$ cat config.mk
export PLATFORM = ihp-sg13g2
export DESIGN_NAME = serial_adder
export DESIGN_NICKNAME = d
export VERILOG_FILES = /design/src/rtl/serial_adder.sv
export SDC_FILE = /design/constraint.sdc
export NUM_CORES = 1
export LEC_CHECK = 0
export CAP_MARGIN = 20
export CORE_MARGIN = 24
export CORE_UTILIZATION = 35
export CTS_BUF_LIST = sg13g2_buf_4 sg13g2_buf_8 sg13g2_buf_16
export CTS_CLUSTER_SIZE = 6
export DETAILED_ROUTE_END_ITERATION = 7
export DONT_BUFFER_PORTS = 1
export PLACE_DENSITY = 0.53
export SYNTH_ARGS = -nofsm -noshare
export SYNTH_HDL_FRONTEND = slang
export SYNTH_SLANG_ARGS = --single-unit
$ cat constraint.sdc
create_clock -name clk -period 2 [get_ports clk]
set_clock_uncertainty 0.05 [all_clocks]
set_input_delay 0.1 -clock clk [delete_from_list [all_inputs] [get_ports clk]]
set_output_delay 0.1 -clock clk [all_outputs]
set_load 0.01 [all_outputs]
$ cat src/rtl/serial_adder.sv
// Multi-cycle adder/subtractor reusing one BITS_PER_CYCLE-wide slice across WIDTH bits, LSB slice first.
// Optional signed-overflow output is enabled by defining SERIAL_ADDER_OVF_EN.
module serial_adder #(
   parameter int WIDTH          = 8,
   parameter int BITS_PER_CYCLE = 1
) (
   input  logic             clk,
   input  logic             rst,
   input  logic             start,
   input  logic [WIDTH-1:0] a,
   input  logic [WIDTH-1:0] b,
   input  logic             cin,
   input  logic             sub,
   output logic             busy,
   output logic             done,
   output logic [WIDTH-1:0] sum,
   output logic             cout
`ifdef SERIAL_ADDER_OVF_EN
   ,
   output logic             ovf
`endif
);

   localparam int BPC = BITS_PER_CYCLE;
   localparam int N   = (BPC > 0) ? WIDTH / BPC : 1;
   localparam int CW  = (N > 1) ? $clog2(N) : 1;

   generate
      if (WIDTH < 1 || BPC < 1 || (WIDTH % BPC) != 0) begin : g_bad_cfg
         $error("serial_adder: BITS_PER_CYCLE must be >= 1 and divide WIDTH exactly");
      end
   endgenerate

   typedef enum logic {IDLE, RUN} state_t;

   state_t           state_q, state_d;
   logic [WIDTH-1:0] a_q, a_d;
   logic [WIDTH-1:0] b_q, b_d;
   logic             carry_q, carry_d;
   logic [CW-1:0]    cnt_q, cnt_d;
   logic [WIDTH-1:0] sum_q, sum_d;
   logic             cout_q, cout_d;
   logic             done_q, done_d;
   logic [BPC:0]     slice;
   logic [WIDTH-1:0] result;
   logic             last;

   assign slice = {1'b0, a_q[BPC-1:0]} + {1'b0, b_q[BPC-1:0]} + {{BPC{1'b0}}, carry_q};
   assign last  = (cnt_q == CW'(N - 1));

   // result holds the newest slice on top of all earlier slices; on the last slice it is the full sum
   generate
      if (N > 1) begin : g_psum
         logic [WIDTH-BPC-1:0] psum_q;
         always_ff @(posedge clk) begin
            if (state_q == RUN) psum_q <= result[WIDTH-1:BPC];
         end
         assign result = {slice[BPC-1:0], psum_q};
      end else begin : g_nopsum
         assign result = slice[BPC-1:0];
      end
   endgenerate

   always_comb begin
      state_d = state_q;
      a_d     = a_q;
      b_d     = b_q;
      carry_d = carry_q;
      cnt_d   = cnt_q;
      sum_d   = sum_q;
      cout_d  = cout_q;
      done_d  = 1'b0;
      case (state_q)
         IDLE: begin
            if (start) begin
               a_d     = a;
               b_d     = sub ? ~b : b;
               carry_d = cin ^ sub;
               cnt_d   = '0;
               state_d = RUN;
            end
         end
         RUN: begin
            a_d     = a_q >> BPC;
            b_d     = b_q >> BPC;
            carry_d = slice[BPC];
            cnt_d   = cnt_q + CW'(1);
            if (last) begin
               sum_d   = result;
               cout_d  = slice[BPC];
               done_d  = 1'b1;
               state_d = IDLE;
            end
         end
         default: state_d = IDLE;
      endcase
   end

   always_ff @(posedge clk) begin
      if (rst) begin
         state_q <= IDLE;
         sum_q   <= '0;
         cout_q  <= 1'b0;
         done_q  <= 1'b0;
      end else begin
         state_q <= state_d;
         sum_q   <= sum_d;
         cout_q  <= cout_d;
         done_q  <= done_d;
      end
   end

   always_ff @(posedge clk) begin
      a_q     <= a_d;
      b_q     <= b_d;
      carry_q <= carry_d;
      cnt_q   <= cnt_d;
   end

`ifdef SERIAL_ADDER_OVF_EN
   // Carry into the MSB is recovered from the MSB's sum bit and its two operand bits
   logic ovf_q, ovf_d;
   always_comb begin
      ovf_d = ovf_q;
      if (state_q == RUN && last)
         ovf_d = (slice[BPC-1] ^ a_q[BPC-1] ^ b_q[BPC-1]) ^ slice[BPC];
   end
   always_ff @(posedge clk) begin
      if (rst) ovf_q <= 1'b0;
      else     ovf_q <= ovf_d;
   end
   assign ovf = ovf_q;
`endif

   assign busy = (state_q == RUN);
   assign done = done_q;
   assign sum  = sum_q;
   assign cout = cout_q;

endmodule

==> results of run 1 <==
## layout make-up
cell class | instances | area [sq um] | share of cell area, %
clock inverter | 2 | 10.9 | 0.283
tie | 38 | 276 | 7.17
inverter | 10 | 58.1 | 1.51
timing repair buffer | 24 | 292 | 7.60
multi-input combinational | 119 | 1220 | 31.6
sequential | 38 | 1860 | 48.4
clock buffer | 9 | 131 | 3.40
## worst max-delay path by stage
| stage | start | to | slack, ns | cells past startpoint |
|---|---|---|---|---|
| 2_1_floorplan | busy | cout | 1.10 | 5 |
| 4_1_cts | busy | a_q[7] | 0.42 | 6 |
| 5_1_grt | busy | a_q[7] | 0.28 | 6 |
| 3_3_place_gp | busy | a_q[6] | 0.76 | 6 |
| 3_5_place_dp | busy | a_q[6] | 0.74 | 6 |
| 6_report | busy | a_q[7] | 0.41 | 6 |
## layer usage
metal	vias to the layer above	GRT usage, %	wire, microns	part of all wire, %
Metal1	709	-	-	-
Metal2	499	8.16	2710	53
Metal3	16	6.08	2370	46
Metal4	0	0	62	1.2
Metal5	-	0	0	0
## stage by stage
| step | cells | utilization [%] |
|---|---|---|
| floorplan | 215 | - |
| global placement | 214 | 39.9 |
| detailed placement | 214 | 39.9 |
| CTS | 238 | 44.0 |
| global route | 240 | 44.1 |
| finish | 240 | 44.1 |
## layout by cell type (no fill, tap or decap), drive strengths merged
cell type	n
nand2	17
mux2	9
a21o	3
nand2b	4
inv	12
and2	1
a21oi	18
nor2	11
dfrbpq	38
buf	20
nor2b	10
nor4	1
nand3	7
nand4	1
nor3	1
tiehi	38
dlygate4sd3	13
xor2	2
and3	1
o21ai	22
xnor2	11
## registers in the layout, indices dropped and copies added (netlist names)
name and count:
b_q 8, g_psum.psum_q 7, busy 1, carry_q 1
cnt_q 3, done 1, cout 1, sum 8
a_q 8
## what timing repair did
action	in CTS	in global routing
hold buffers	13	0
endpoints found under the hold margin	14	0
endpoints found under the setup margin	0	0
gates resized for setup	0	0
## synth_stat cells
library cell     count  area [sq um]
sg13g2_mux2_1        9           163
sg13g2_a21o_1        3          38.1
sg13g2_buf_4         1          14.5
sg13g2_nor4_2        1          21.8
sg13g2_buf_8         1          23.6
sg13g2_dfrbpq_1     38          1860
sg13g2_and3_1        1          12.7
sg13g2_nand4_1       1          10.9
sg13g2_o21ai_1      22           200
sg13g2_xnor2_1      11           160
sg13g2_buf_1         4          29.0
sg13g2_tiehi         1          7.26
sg13g2_inv_2         2          14.5
sg13g2_nand2b_2      1          14.5
sg13g2_nor3_1        1          9.07
sg13g2_nand2_1      17           123
sg13g2_nand2b_1      3          27.2
sg13g2_and2_1        1          9.07
sg13g2_a21oi_1      18           163
sg13g2_nor2b_1      10          90.7
sg13g2_buf_2         4          36.3
sg13g2_nor2_1       11          79.8
sg13g2_nand3_1       7          63.5
sg13g2_xor2_1        2          29.0
sg13g2_inv_1         8          43.5
## power by group through the flow
stage	Clock [mW]	Combinational, mW	Sequential [mW]
floorplan	0	0.142	1.21
global placement	0	0.156	1.22
detailed placement	0	0.156	1.22
CTS	0.348	0.178	1.21
global route	0.380	0.204	1.22
finish	0.335	0.177	1.21
## cells by family (layout without fill, tap and decap cells)
kind of cell,count (synthesis),after routing,share of synthesized area [%]
compound gates,43,43,12.4
other cells,1,38,0.224
flops,38,38,57.4
mux,9,9,5.03
xor+xnor,13,13,5.81
buf+inv,20,45,4.97
simple gates,54,54,14.3
## worst reg2reg max path: cells and delay by family (launching register included)
family,cells,stage delay (ns)
compound gates,1,0.06
buf+inv,5,1.11
flops,1,0.25
==> metrics.txt, run 1 <==
# TYPE chip_impl_metric gauge
chip_impl_metric{name="clock_period_minus_worst_slack",unit="ns"} 1.59
chip_impl_metric{name="first_global_vias",unit=""} 1240
chip_impl_metric{name="post_drt_via_cell_ratio",unit=""} 5.10
chip_impl_metric{name="finalHoldWorstSlack",unit="ns"} 0.00423
chip_impl_metric{name="post_route_cells_drive_above_1_share",unit="%"} 5.42
chip_impl_metric{name="tightestPinTransition",unit="ns"} 0.217
chip_impl_info{name="worstSetupEndpointType",value="flop"} 1
chip_impl_metric{name="max_stage_delay",unit="ns"} 0.38
chip_impl_info{name="critPathSlowestCell",value="sg13g2_dlygate4sd3_1"} 1
chip_impl_info{name="worst_hold_path_type",value="input pin to flop"} 1
chip_impl_metric{name="final_max_slew_viol_count",unit=""} 0
chip_impl_metric{name="layout.nets",unit=""} 261
chip_impl_metric{name="switching_share",unit="%"} 17.0
chip_impl_metric{name="totalPowerFinal",unit="mW"} 1.72
chip_impl_metric{name="count_of_buffers_inserted_at_the_top_level_ports",unit=""} 0
chip_impl_metric{name="num_vias",unit=""} 1224
chip_impl_metric{name="grt_residual_overflow",unit=""} 0
chip_impl_metric{name="taps",unit=""} 0
chip_impl_metric{name="setup-tns-final",unit="ns"} 0
chip_impl_metric{name="comb_power_share",unit="%"} 10.3
chip_impl_metric{name="power_per_cell_area",unit="mW/mm^2"} 447
chip_impl_metric{name="leakage",unit="nW"} 316
chip_impl_metric{name="htreeDepth",unit=""} 3
chip_impl_metric{name="synthCells",unit=""} 178
chip_impl_metric{name="yosys_warnings",unit=""} 1
chip_impl_info{name="rsz0062_at_grt",value="no"} 1
chip_impl_metric{name="setup.reg_to_reg.worst_slack",unit="ns"} 0.41
chip_impl_info{name="critical_path_class",value="flop to flop"} 1
chip_impl_info{name="cts_tree",value="built"} 1
chip_impl_metric{name="numCtsBuffers",unit=""} 9
chip_impl_metric{name="post_synth.cell_area_avg",unit="sq um"} 18.2
chip_impl_metric{name="clk_transition_reported_paths",unit="ns"} 0.04
chip_impl_metric{name="finalHoldViolCount",unit=""} 0
chip_impl_metric{name="drtPass1Iterations",unit=""} 4
chip_impl_metric{name="post_cts_setup_repair_bufs",unit=""} 0
chip_impl_metric{name="core_area",unit="sq mm"} 0.00871
chip_impl_metric{name="grt_use_total",unit="%"} 3.51
chip_impl_metric{name="worst_slew_margin_rel",unit="%"} 91.3
chip_impl_metric{name="timing.critical_path.buf_inv",unit=""} 5
chip_impl_metric{name="height_of_the_chip",unit="microns"} 144
chip_impl_metric{name="period_share",unit="%"} 79.6
chip_impl_info{name="cpMostUsedCell",value="sg13g2_buf_1"} 1
chip_impl_info{name="hold_path.startpoint",value="start"} 1
chip_impl_metric{name="drt.antenna.violating_nets",unit=""} 0
chip_impl_info{name="whs_endpoint",value="a_q[0]"} 1
chip_impl_metric{name="ys_ff_latch",unit=""} 38
chip_impl_metric{name="avgRoutedWirePerCell",unit="microns"} 21.4
chip_impl_metric{name="power_frac_clock",unit="%"} 19.5
chip_impl_metric{name="report.final.setup_viol",unit=""} 0
chip_impl_metric{name="place_area",unit="sq mm"} 0.00348
chip_impl_metric{name="routabilityCongestion",unit=""} 0.460
chip_impl_metric{name="peak_supply_drop",unit="uV"} 4340
chip_impl_metric{name="dp_hpwl",unit="mm"} 3.74
chip_impl_metric{name="fillCellCount",unit=""} 551
chip_impl_metric{name="detail_route.drc_violations",unit=""} 0
chip_impl_metric{name="areaGrowthSynthToFinish",unit="%"} 18.4
chip_impl_metric{name="clock_net_sink_count",unit=""} 38
chip_impl_info{name="worst_path_dominant_cell_family",value="buffers and inverters"} 1
chip_impl_metric{name="reported_max_cap_violation_count",unit=""} 0
chip_impl_metric{name="grt_max_degree",unit=""} 24
chip_impl_metric{name="clk-insertion-delay-late",unit="ns"} 0.23
chip_impl_metric{name="initial_core_util",unit="%"} 37.3
chip_impl_metric{name="fanout_violations",unit=""} 0
chip_impl_metric{name="post_synth_instance_area",unit="sq mm"} 0.00325
chip_impl_metric{name="synthDistinctLibCells",unit=""} 25
chip_impl_metric{name="num_antenna_cells",unit=""} 0
chip_impl_metric{name="timing.critical_path.fanout_max",unit=""} 8
chip_impl_metric{name="fp-row-count",unit=""} 24
chip_impl_metric{name="antenna_found_initial",unit=""} 0
chip_impl_metric{name="cp.required",unit="ns"} 2.06
chip_impl_info{name="crit_path_cell_trace",value="buf_1 > buf_1 > buf_1 > buf_1 > a21oi_1 > dlygate4sd3_1"} 1
chip_impl_metric{name="finalWorstSetupSlack",unit="ns"} 0.408
chip_impl_info{name="worst_setup_path_start_kind",value="flop"} 1
chip_impl_metric{name="place_ws",unit="ns"} 0.742
chip_impl_metric{name="fp.dieArea",unit="sq mm"} 0.0208
chip_impl_info{name="root_buffer",value="sg13g2_buf_4"} 1
chip_impl_metric{name="timing.fmax",unit="MHz"} 628
chip_impl_metric{name="post-route-cell-area",unit="sq mm"} 0.00384
chip_impl_info{name="status",value="finished clean"} 1
chip_impl_metric{name="seqPwrFrac",unit="%"} 70.2
chip_impl_metric{name="die_w",unit="microns"} 144
chip_impl_metric{name="cts_buffer_depth",unit=""} 2
chip_impl_metric{name="drt_first_iter_violations",unit=""} 63
chip_impl_info{name="worst_r2r_endpoint",value="a_q[7]"} 1
chip_impl_metric{name="postRouteWirelength",unit="mm"} 5.14
chip_impl_metric{name="io-pin-count",unit=""} 32
chip_impl_metric{name="grt_first_pass_wirelength",unit="mm"} 8.04
chip_impl_metric{name="intPower",unit="mW"} 1.43
chip_impl_metric{name="synth-seq-area-share",unit="%"} 57.4
chip_impl_metric{name="worst-r2r-cell-count",unit=""} 6
chip_impl_info{name="r2r_start",value="busy"} 1
chip_impl_metric{name="min_delay_path_depth",unit=""} 3
chip_impl_metric{name="net-switching-power",unit="mW"} 0.292
chip_impl_metric{name="worst-endpoint-arrival",unit="ns"} 1.65
No activity file was read; power rests on OpenSTA's default activity.
==> run 2, diff against run 1 <==
--- a/config.mk
+++ b/config.mk
@@ -5,6 +5,7 @@
 export SDC_FILE = /design/constraint.sdc
 export NUM_CORES = 1
 export LEC_CHECK = 0
+export ABC_AREA = 1
 export CAP_MARGIN = 20
 export CORE_MARGIN = 24
 export CORE_UTILIZATION = 35
==> constraint.sdc (replaced) <==
create_clock -name clk -period 1.6 [get_ports clk]
set_clock_uncertainty 0.05 [all_clocks]
set_input_delay 0.08 -clock clk [delete_from_list [all_inputs] [get_ports clk]]
set_output_delay 0.08 -clock clk [all_outputs]
set_load 0.01 [all_outputs]
==> metrics.txt, run 2 <==
# TYPE chip_impl_metric gauge
chip_impl_metric{name="clk-insertion-delay-late",unit="ns"} 0.22
chip_impl_info{name="worst_hold_path_type",value="input pin to flop"} 1
chip_impl_metric{name="timing.critical_path.fanout_max",unit=""} 8
chip_impl_metric{name="reported_max_cap_violation_count",unit=""} 0
chip_impl_metric{name="timing.fmax",unit="MHz"} 863
chip_impl_info{name="rsz0062_at_grt",value="no"} 1
chip_impl_metric{name="layout.nets",unit=""} 277
chip_impl_metric{name="final_core_util",unit="%"} 46.2
chip_impl_metric{name="core_area",unit="sq mm"} 0.00862
chip_impl_info{name="most_used_dff_post_synth",value="sg13g2_dfrbpq_1"} 1
chip_impl_info{name="cts_tree",value="built"} 1
chip_impl_metric{name="htreeDepth",unit=""} 3
chip_impl_metric{name="numCtsBuffers",unit=""} 9
chip_impl_metric{name="setup-tns-final",unit="ns"} 0
chip_impl_info{name="mostFrequentLayoutCell",value="sg13g2_nand2_1"} 1
chip_impl_metric{name="drt_first_iter_violations",unit=""} 65
chip_impl_metric{name="ys_ff_latch",unit=""} 38
chip_impl_metric{name="post_route_cells_drive_above_1_share",unit="%"} 9.77
chip_impl_metric{name="report.final.setup_viol",unit=""} 0
chip_impl_metric{name="post_synth_instance_area",unit="sq mm"} 0.00317
chip_impl_metric{name="areaGrowthSynthToFinish",unit="%"} 25.7
chip_impl_metric{name="dp_hpwl",unit="mm"} 3.87
chip_impl_metric{name="clock_period_minus_worst_slack",unit="ns"} 1.16
chip_impl_metric{name="worst_slew_margin_rel",unit="%"} 92.4
chip_impl_metric{name="metal2_wire_length",unit="mm"} 2.81
chip_impl_metric{name="count_of_buffers_inserted_at_the_top_level_ports",unit=""} 0
chip_impl_metric{name="grt_use_total",unit="%"} 3.85
chip_impl_metric{name="die_w",unit="microns"} 143
chip_impl_info{name="worstSetupEndpointType",value="flop"} 1
chip_impl_metric{name="num_antenna_cells",unit=""} 0
chip_impl_metric{name="antenna_found_initial",unit=""} 0
chip_impl_metric{name="initial_core_util",unit="%"} 36.7
chip_impl_metric{name="fp.dieArea",unit="sq mm"} 0.0205
chip_impl_metric{name="synthCells",unit=""} 177
chip_impl_metric{name="avgRoutedWirePerCell",unit="microns"} 20.2
chip_impl_metric{name="io-pin-count",unit=""} 32
chip_impl_metric{name="finalHoldViolCount",unit=""} 0
chip_impl_metric{name="grt_first_pass_wirelength",unit="mm"} 8.46
chip_impl_metric{name="leakage",unit="nW"} 311
chip_impl_metric{name="clock_net_sink_count",unit=""} 38
chip_impl_metric{name="fillCellCount",unit=""} 517
chip_impl_metric{name="detail_route.drc_violations",unit=""} 0
chip_impl_metric{name="grt_max_degree",unit=""} 11
chip_impl_info{name="critical_path_class",value="flop to flop"} 1
chip_impl_metric{name="period_share",unit="%"} 72.4
chip_impl_metric{name="area.sequential",unit="sq mm"} 0.00186
chip_impl_metric{name="power_per_cell_area",unit="mW/mm^2"} 541
chip_impl_metric{name="route.metal3.wl",unit="mm"} 2.34
chip_impl_metric{name="synthDistinctLibCells",unit=""} 22
chip_impl_info{name="root_buffer",value="sg13g2_buf_4"} 1
chip_impl_metric{name="peak_supply_drop",unit="uV"} 22200
chip_impl_metric{name="postCtsResizedCells",unit=""} 0
chip_impl_info{name="synth_area_leader_cell",value="sg13g2_dfrbpq_1"} 1
chip_impl_metric{name="detailroute.wirelength.metal4",unit="microns"} 10
chip_impl_metric{name="synth-seq-area-share",unit="%"} 58.8
chip_impl_metric{name="netlist.area_leader.share",unit="%"} 58.8
chip_impl_info{name="synth.area.top_cells",value="sg13g2_dfrbpq_1, sg13g2_nand2_1, sg13g2_o21ai_1"} 1
chip_impl_metric{name="first_global_vias",unit=""} 1383
chip_impl_metric{name="cts_buffer_depth",unit=""} 2
chip_impl_info{name="status",value="finished clean"} 1
chip_impl_metric{name="totalPowerFinal",unit="mW"} 2.15
chip_impl_metric{name="finalWorstSetupSlack",unit="ns"} 0.442
chip_impl_info{name="worst_setup_path_start_kind",value="flop"} 1
chip_impl_metric{name="multi_input_area",unit="sq mm"} 0.00113
chip_impl_info{name="most_frequent_cells_in_the_layout",value="sg13g2_nand2_1, sg13g2_dfrbpq_1, sg13g2_tiehi, sg13g2_dlygate4sd3_1, sg13g2_o21ai_1"} 1
chip_impl_metric{name="post_drt_via_cell_ratio",unit=""} 4.76
chip_impl_metric{name="clk_transition_reported_paths",unit="ns"} 0.04
chip_impl_metric{name="height_of_the_chip",unit="microns"} 143
chip_impl_metric{name="postRouteWirelength",unit="mm"} 5.17
chip_impl_metric{name="fanout_violations",unit=""} 0
chip_impl_metric{name="place_ws",unit="ns"} 0.451
chip_impl_metric{name="fp-row-count",unit=""} 24
chip_impl_metric{name="num_vias",unit=""} 1219
chip_impl_metric{name="cp.required",unit="ns"} 1.64
chip_impl_metric{name="post_synth.cell_area_avg",unit="sq um"} 17.9
chip_impl_info{name="synthMostInstantiatedCell",value="sg13g2_nand2_1"} 1
chip_impl_metric{name="drt.antenna.violating_nets",unit=""} 0
chip_impl_metric{name="worst-endpoint-arrival",unit="ns"} 1.20
chip_impl_metric{name="taps",unit=""} 0
chip_impl_metric{name="tightestPinTransition",unit="ns"} 0.189
chip_impl_metric{name="routabilityCongestion",unit=""} 0.468
chip_impl_metric{name="yosys_warnings",unit=""} 1
chip_impl_info{name="post_synth_most_frequent_cells",value="sg13g2_nand2_1, sg13g2_dfrbpq_1, sg13g2_o21ai_1"} 1
chip_impl_metric{name="final_max_slew_viol_count",unit=""} 0
chip_impl_metric{name="drtPass1Iterations",unit=""} 4
chip_impl_metric{name="grt_residual_overflow",unit=""} 0
## run 2: timing repair
item,in CTS,in global routing
hold buffers,27,0
hold endpoints to repair,22,0
setup endpoints to repair,0,0
setup buffers,0,0
## run 2: critical path: stages, from the launching register on
cell,delay (ns)
sg13g2_dfrbpq_1,0.22
sg13g2_buf_1,0.17
sg13g2_nor2_2,0.20
sg13g2_inv_2,0.09
sg13g2_buf_1,0.16
sg13g2_o21ai_1,0.13
## run 2: layout make-up
cell class                      count  area share (%)
Clock buffer                        9            3.28
Clock inverter                      2           0.273
Inverter                           11            1.55
Multi-Input combinational cell    121            28.3
Sequential cell                    38            46.8
Tie cell                           38            6.93
Timing Repair Buffer               37            12.9
## run 2: stage by stage
stage | hold WS [ns] | instance area, sq um | instances
3_5_place_dp | 0.0975 | 3400 | 218
2_1_floorplan | 0.0887 | 3430 | 214
5_1_grt | 0.00883 | 3980 | 256
3_3_place_gp | 0.0983 | 3400 | 218
6_report | 0.0166 | 3980 | 256
4_1_cts | 0.00576 | 3980 | 256
## run 2: worst paths after layout
kind	startpoint	end	slack, ns	cells past startpoint
max	busy	b_q[5]	0.44	5
min	cin	carry_q	0.02	4
max reg2reg	busy	b_q[5]	0.44	5
min reg2reg	a_q[7]	a_q[7]	0.25	2
## run 2: report_power, final
part           internal (mW)  switching [mW]  total (mW)
combinational          0.119          0.0929       0.212
clock                  0.210           0.211       0.421
sequential              1.46          0.0624        1.52
total                   1.79           0.366        2.15
## run 2: logic make-up after synthesis
| group | synth area share [%] |
|---|---|
| buffers and inverters | 5.39 |
| AO/OA/AOI/OAI | 7.90 |
| other | 0.229 |
| XOR/XNOR | 3.67 |
| AND/OR/NAND/NOR | 21.7 |
| multiplexers | 2.29 |
| flip-flops | 58.8 |
## run 2: routing by layer
layer   GRT usage (%)  part of all wire (%)  vias to the layer above
Metal1              -                     -                      726
Metal2           8.90                    54                      491
Metal3           6.74                    45                        2
Metal4              0                  0.19                        0
Metal5              0                     0                        -
==> run 3, diff against run 2 <==
--- a/config.mk
+++ b/config.mk
@@ -5,7 +5,7 @@
 export SDC_FILE = /design/constraint.sdc
 export NUM_CORES = 1
 export LEC_CHECK = 0
-export ABC_AREA = 1
+export ABC_AREA = 0
 export CAP_MARGIN = 20
 export CORE_MARGIN = 24
 export CORE_UTILIZATION = 35
==> constraint.sdc (replaced) <==
create_clock -name clk -period 1.1 [get_ports clk]
set_clock_uncertainty 0.05 [all_clocks]
set_input_delay 0.055 -clock clk [delete_from_list [all_inputs] [get_ports clk]]
set_output_delay 0.055 -clock clk [all_outputs]
set_load 0.01 [all_outputs]
==> metrics.txt, run 3 (synthesized netlist as in run 1, its figures left out) <==
# TYPE chip_impl_metric gauge
chip_impl_metric{name="report.final.setup_viol",unit=""} 0
chip_impl_metric{name="timing.critical_path.fanout_max",unit=""} 5
chip_impl_metric{name="cts_buffer_depth",unit=""} 2
chip_impl_metric{name="worst-endpoint-arrival",unit="ns"} 1.08
chip_impl_metric{name="clk_transition_reported_paths",unit="ns"} 0.04
chip_impl_metric{name="count_of_buffers_inserted_at_the_top_level_ports",unit=""} 0
chip_impl_metric{name="post_drt_via_cell_ratio",unit=""} 4.95
chip_impl_metric{name="min_delay_path_depth",unit=""} 3
chip_impl_metric{name="numCtsBuffers",unit=""} 9
chip_impl_info{name="root_buffer",value="sg13g2_buf_4"} 1
chip_impl_info{name="most_frequent_cells_in_the_layout",value="sg13g2_dfrbpq_1, sg13g2_tiehi, sg13g2_o21ai_1, sg13g2_a21oi_1"} 1
chip_impl_metric{name="antenna_found_initial",unit=""} 0
chip_impl_metric{name="htreeDepth",unit=""} 3
chip_impl_metric{name="grt_first_pass_wirelength",unit="mm"} 8.13
chip_impl_metric{name="seqPwrFrac",unit="%"} 69.3
chip_impl_info{name="status",value="finished clean"} 1
chip_impl_info{name="whs_endpoint",value="b_q[1]"} 1
chip_impl_metric{name="leakage",unit="nW"} 316
chip_impl_metric{name="routabilityCongestion",unit=""} 0.469
chip_impl_metric{name="setup.reg_to_reg.worst_slack",unit="ns"} 0.07
chip_impl_metric{name="num_antenna_cells",unit=""} 0
chip_impl_metric{name="finalHoldViolCount",unit=""} 0
chip_impl_metric{name="grt_residual_overflow",unit=""} 0
chip_impl_metric{name="area.sequential",unit="sq mm"} 0.00186
chip_impl_metric{name="multi_input_area",unit="sq mm"} 0.00122
chip_impl_metric{name="clock_net_sink_count",unit=""} 38
chip_impl_metric{name="cp.required",unit="ns"} 1.16
chip_impl_metric{name="comb_power_share",unit="%"} 11.2
chip_impl_metric{name="fillCellCount",unit=""} 523
chip_impl_metric{name="period_share",unit="%"} 93.2
chip_impl_metric{name="drt.antenna.violating_nets",unit=""} 0
chip_impl_metric{name="io-pin-count",unit=""} 32
chip_impl_metric{name="initial_core_util",unit="%"} 37.3
chip_impl_metric{name="reported_max_cap_violation_count",unit=""} 0
chip_impl_metric{name="worst_slew_margin_rel",unit="%"} 92.3
chip_impl_metric{name="final_core_util",unit="%"} 45.5
chip_impl_metric{name="clk-insertion-delay-late",unit="ns"} 0.22
chip_impl_metric{name="switching_share",unit="%"} 17.1
chip_impl_metric{name="final_max_slew_viol_count",unit=""} 0
chip_impl_metric{name="taps",unit=""} 0
chip_impl_metric{name="power_per_cell_area",unit="mW/mm^2"} 796
chip_impl_info{name="worstSetupEndpointType",value="flop"} 1
chip_impl_metric{name="fp.dieArea",unit="sq mm"} 0.0208
chip_impl_metric{name="core_area",unit="sq mm"} 0.00871
chip_impl_metric{name="net-switching-power",unit="mW"} 0.541
chip_impl_metric{name="post_route_cells_drive_above_1_share",unit="%"} 7.23
chip_impl_metric{name="power_frac_clock",unit="%"} 19.5
chip_impl_metric{name="detail_route.drc_violations",unit=""} 0
chip_impl_info{name="hold_path.startpoint",value="b[1]"} 1
chip_impl_metric{name="clock_period_minus_worst_slack",unit="ns"} 1.03
chip_impl_metric{name="avgRoutedWirePerCell",unit="microns"} 21.2
chip_impl_info{name="worst_setup_path_start_kind",value="flop"} 1
chip_impl_info{name="critical_path_class",value="flop to flop"} 1
chip_impl_metric{name="height_of_the_chip",unit="microns"} 144
chip_impl_metric{name="worst-r2r-cell-count",unit=""} 4
chip_impl_metric{name="drt_first_iter_violations",unit=""} 64
chip_impl_info{name="r2r_start",value="cnt_q[0]"} 1
chip_impl_info{name="worst_hold_path_type",value="input pin to flop"} 1
chip_impl_metric{name="postRouteWirelength",unit="mm"} 5.28
chip_impl_metric{name="peak_supply_drop",unit="uV"} 12600
chip_impl_info{name="rsz0062_at_grt",value="no"} 1
chip_impl_metric{name="num_vias",unit=""} 1232
chip_impl_metric{name="fanout_violations",unit=""} 0
chip_impl_metric{name="areaGrowthSynthToFinish",unit="%"} 22.2
chip_impl_metric{name="grt_max_degree",unit=""} 31
chip_impl_metric{name="dp_hpwl",unit="mm"} 3.68
chip_impl_info{name="worst_r2r_endpoint",value="cnt_q[1]"} 1
chip_impl_metric{name="first_global_vias",unit=""} 1274
chip_impl_metric{name="timing.fmax",unit="MHz"} 975
chip_impl_info{name="cts_tree",value="built"} 1
chip_impl_metric{name="die_w",unit="microns"} 144
chip_impl_metric{name="tightestPinTransition",unit="ns"} 0.192
chip_impl_metric{name="layout.nets",unit=""} 270
chip_impl_metric{name="intPower",unit="mW"} 2.62
chip_impl_metric{name="setup-tns-final",unit="ns"} 0
chip_impl_metric{name="grt_use_total",unit="%"} 3.59
chip_impl_metric{name="drtPass1Iterations",unit=""} 4
chip_impl_metric{name="fp-row-count",unit=""} 24
-- run 3: cell count changes in the layout (fill, tap and decap cells not counted), sizes merged, moves of 4 or more --
| cell | change |
|---|---|
| a21oi | +15 |
| a22oi | -8 |
| buf | +6 |
| dlygate4sd3 | -10 |
| mux2 | +5 |
| nand2 | -42 |
| nand3 | -4 |
| nor2b | +10 |
| o21ai | +7 |
-- run 3: critical path, cell delays in order, from the launching register on --
cell	delay [ns]
sg13g2_dfrbpq_1	0.23
sg13g2_xor2_1	0.13
sg13g2_nand2_1	0.07
sg13g2_o21ai_1	0.04
sg13g2_dlygate4sd3_1	0.39
-- run 3: power groups by stage --
stage / clock [mW] / combinational [mW] / sequential (mW)
final: 0.616 / 0.352 / 2.19
after global routing: 0.691 / 0.402 / 2.21
after CTS: 0.643 / 0.346 / 2.19
after detailed placement: 0 / 0.285 / 2.21
after global placement: 0 / 0.284 / 2.21
after floorplan: 0 / 0.259 / 2.19
-- run 3: cell type report --
type | instances | share of cell area, %
Clock buffer | 9 | 3.29
Clock inverter | 2 | 0.274
Inverter | 10 | 1.51
Multi-Input combinational cell | 119 | 30.6
Sequential cell | 38 | 46.9
Tie cell | 38 | 6.95
Timing Repair Buffer | 33 | 10.4
-- run 3: metrics by stage --
step / cells / hold WS [ns] / setup slack, ns / power, mW / cell area (sq um)
2_1_floorplan: 215 / 0.111 / 0.204 / 2.45 / 3510
3_3_place_gp: 216 / 0.111 / 0.192 / 2.49 / 3500
3_5_place_dp: 216 / 0.120 / 0.162 / 2.50 / 3500
4_1_cts: 244 / 0.0159 / 0.0187 / 3.18 / 3920
5_1_grt: 249 / 0.0264 / 0.00705 / 3.30 / 3970
6_report: 249 / 0.0326 / 0.0746 / 3.16 / 3970
-- run 3: how the worst max path moves through the flow --
stage | startpoint | endpoint | slack (ns) | depth (start not counted)
after detailed placement | cnt_q[0] | cout | 0.16 | 4
after floorplan | busy | cout | 0.20 | 5
after global placement | cnt_q[0] | cout | 0.19 | 4
after global routing | cnt_q[0] | cnt_q[1] | 0.007 | 4
after CTS | busy | cnt_q[1] | 0.02 | 4
final | cnt_q[0] | cnt_q[1] | 0.07 | 4
-- run 3: repair_timing --
action,in CTS,in global routing
setup buffers,0,0
setup endpoints to repair,0,5
hold buffers,17,0
resized for setup,0,5
hold endpoints to repair,26,0
-- run 3: per-layer routing --
layer / up-vias / track usage (%) / routed length, microns
Metal5: - / 0 / 0
Metal2: 498 / 8.48 / 2930
Metal4: 0 / 0 / 65
Metal1: 730 / - / -
Metal3: 4 / 6.12 / 2290
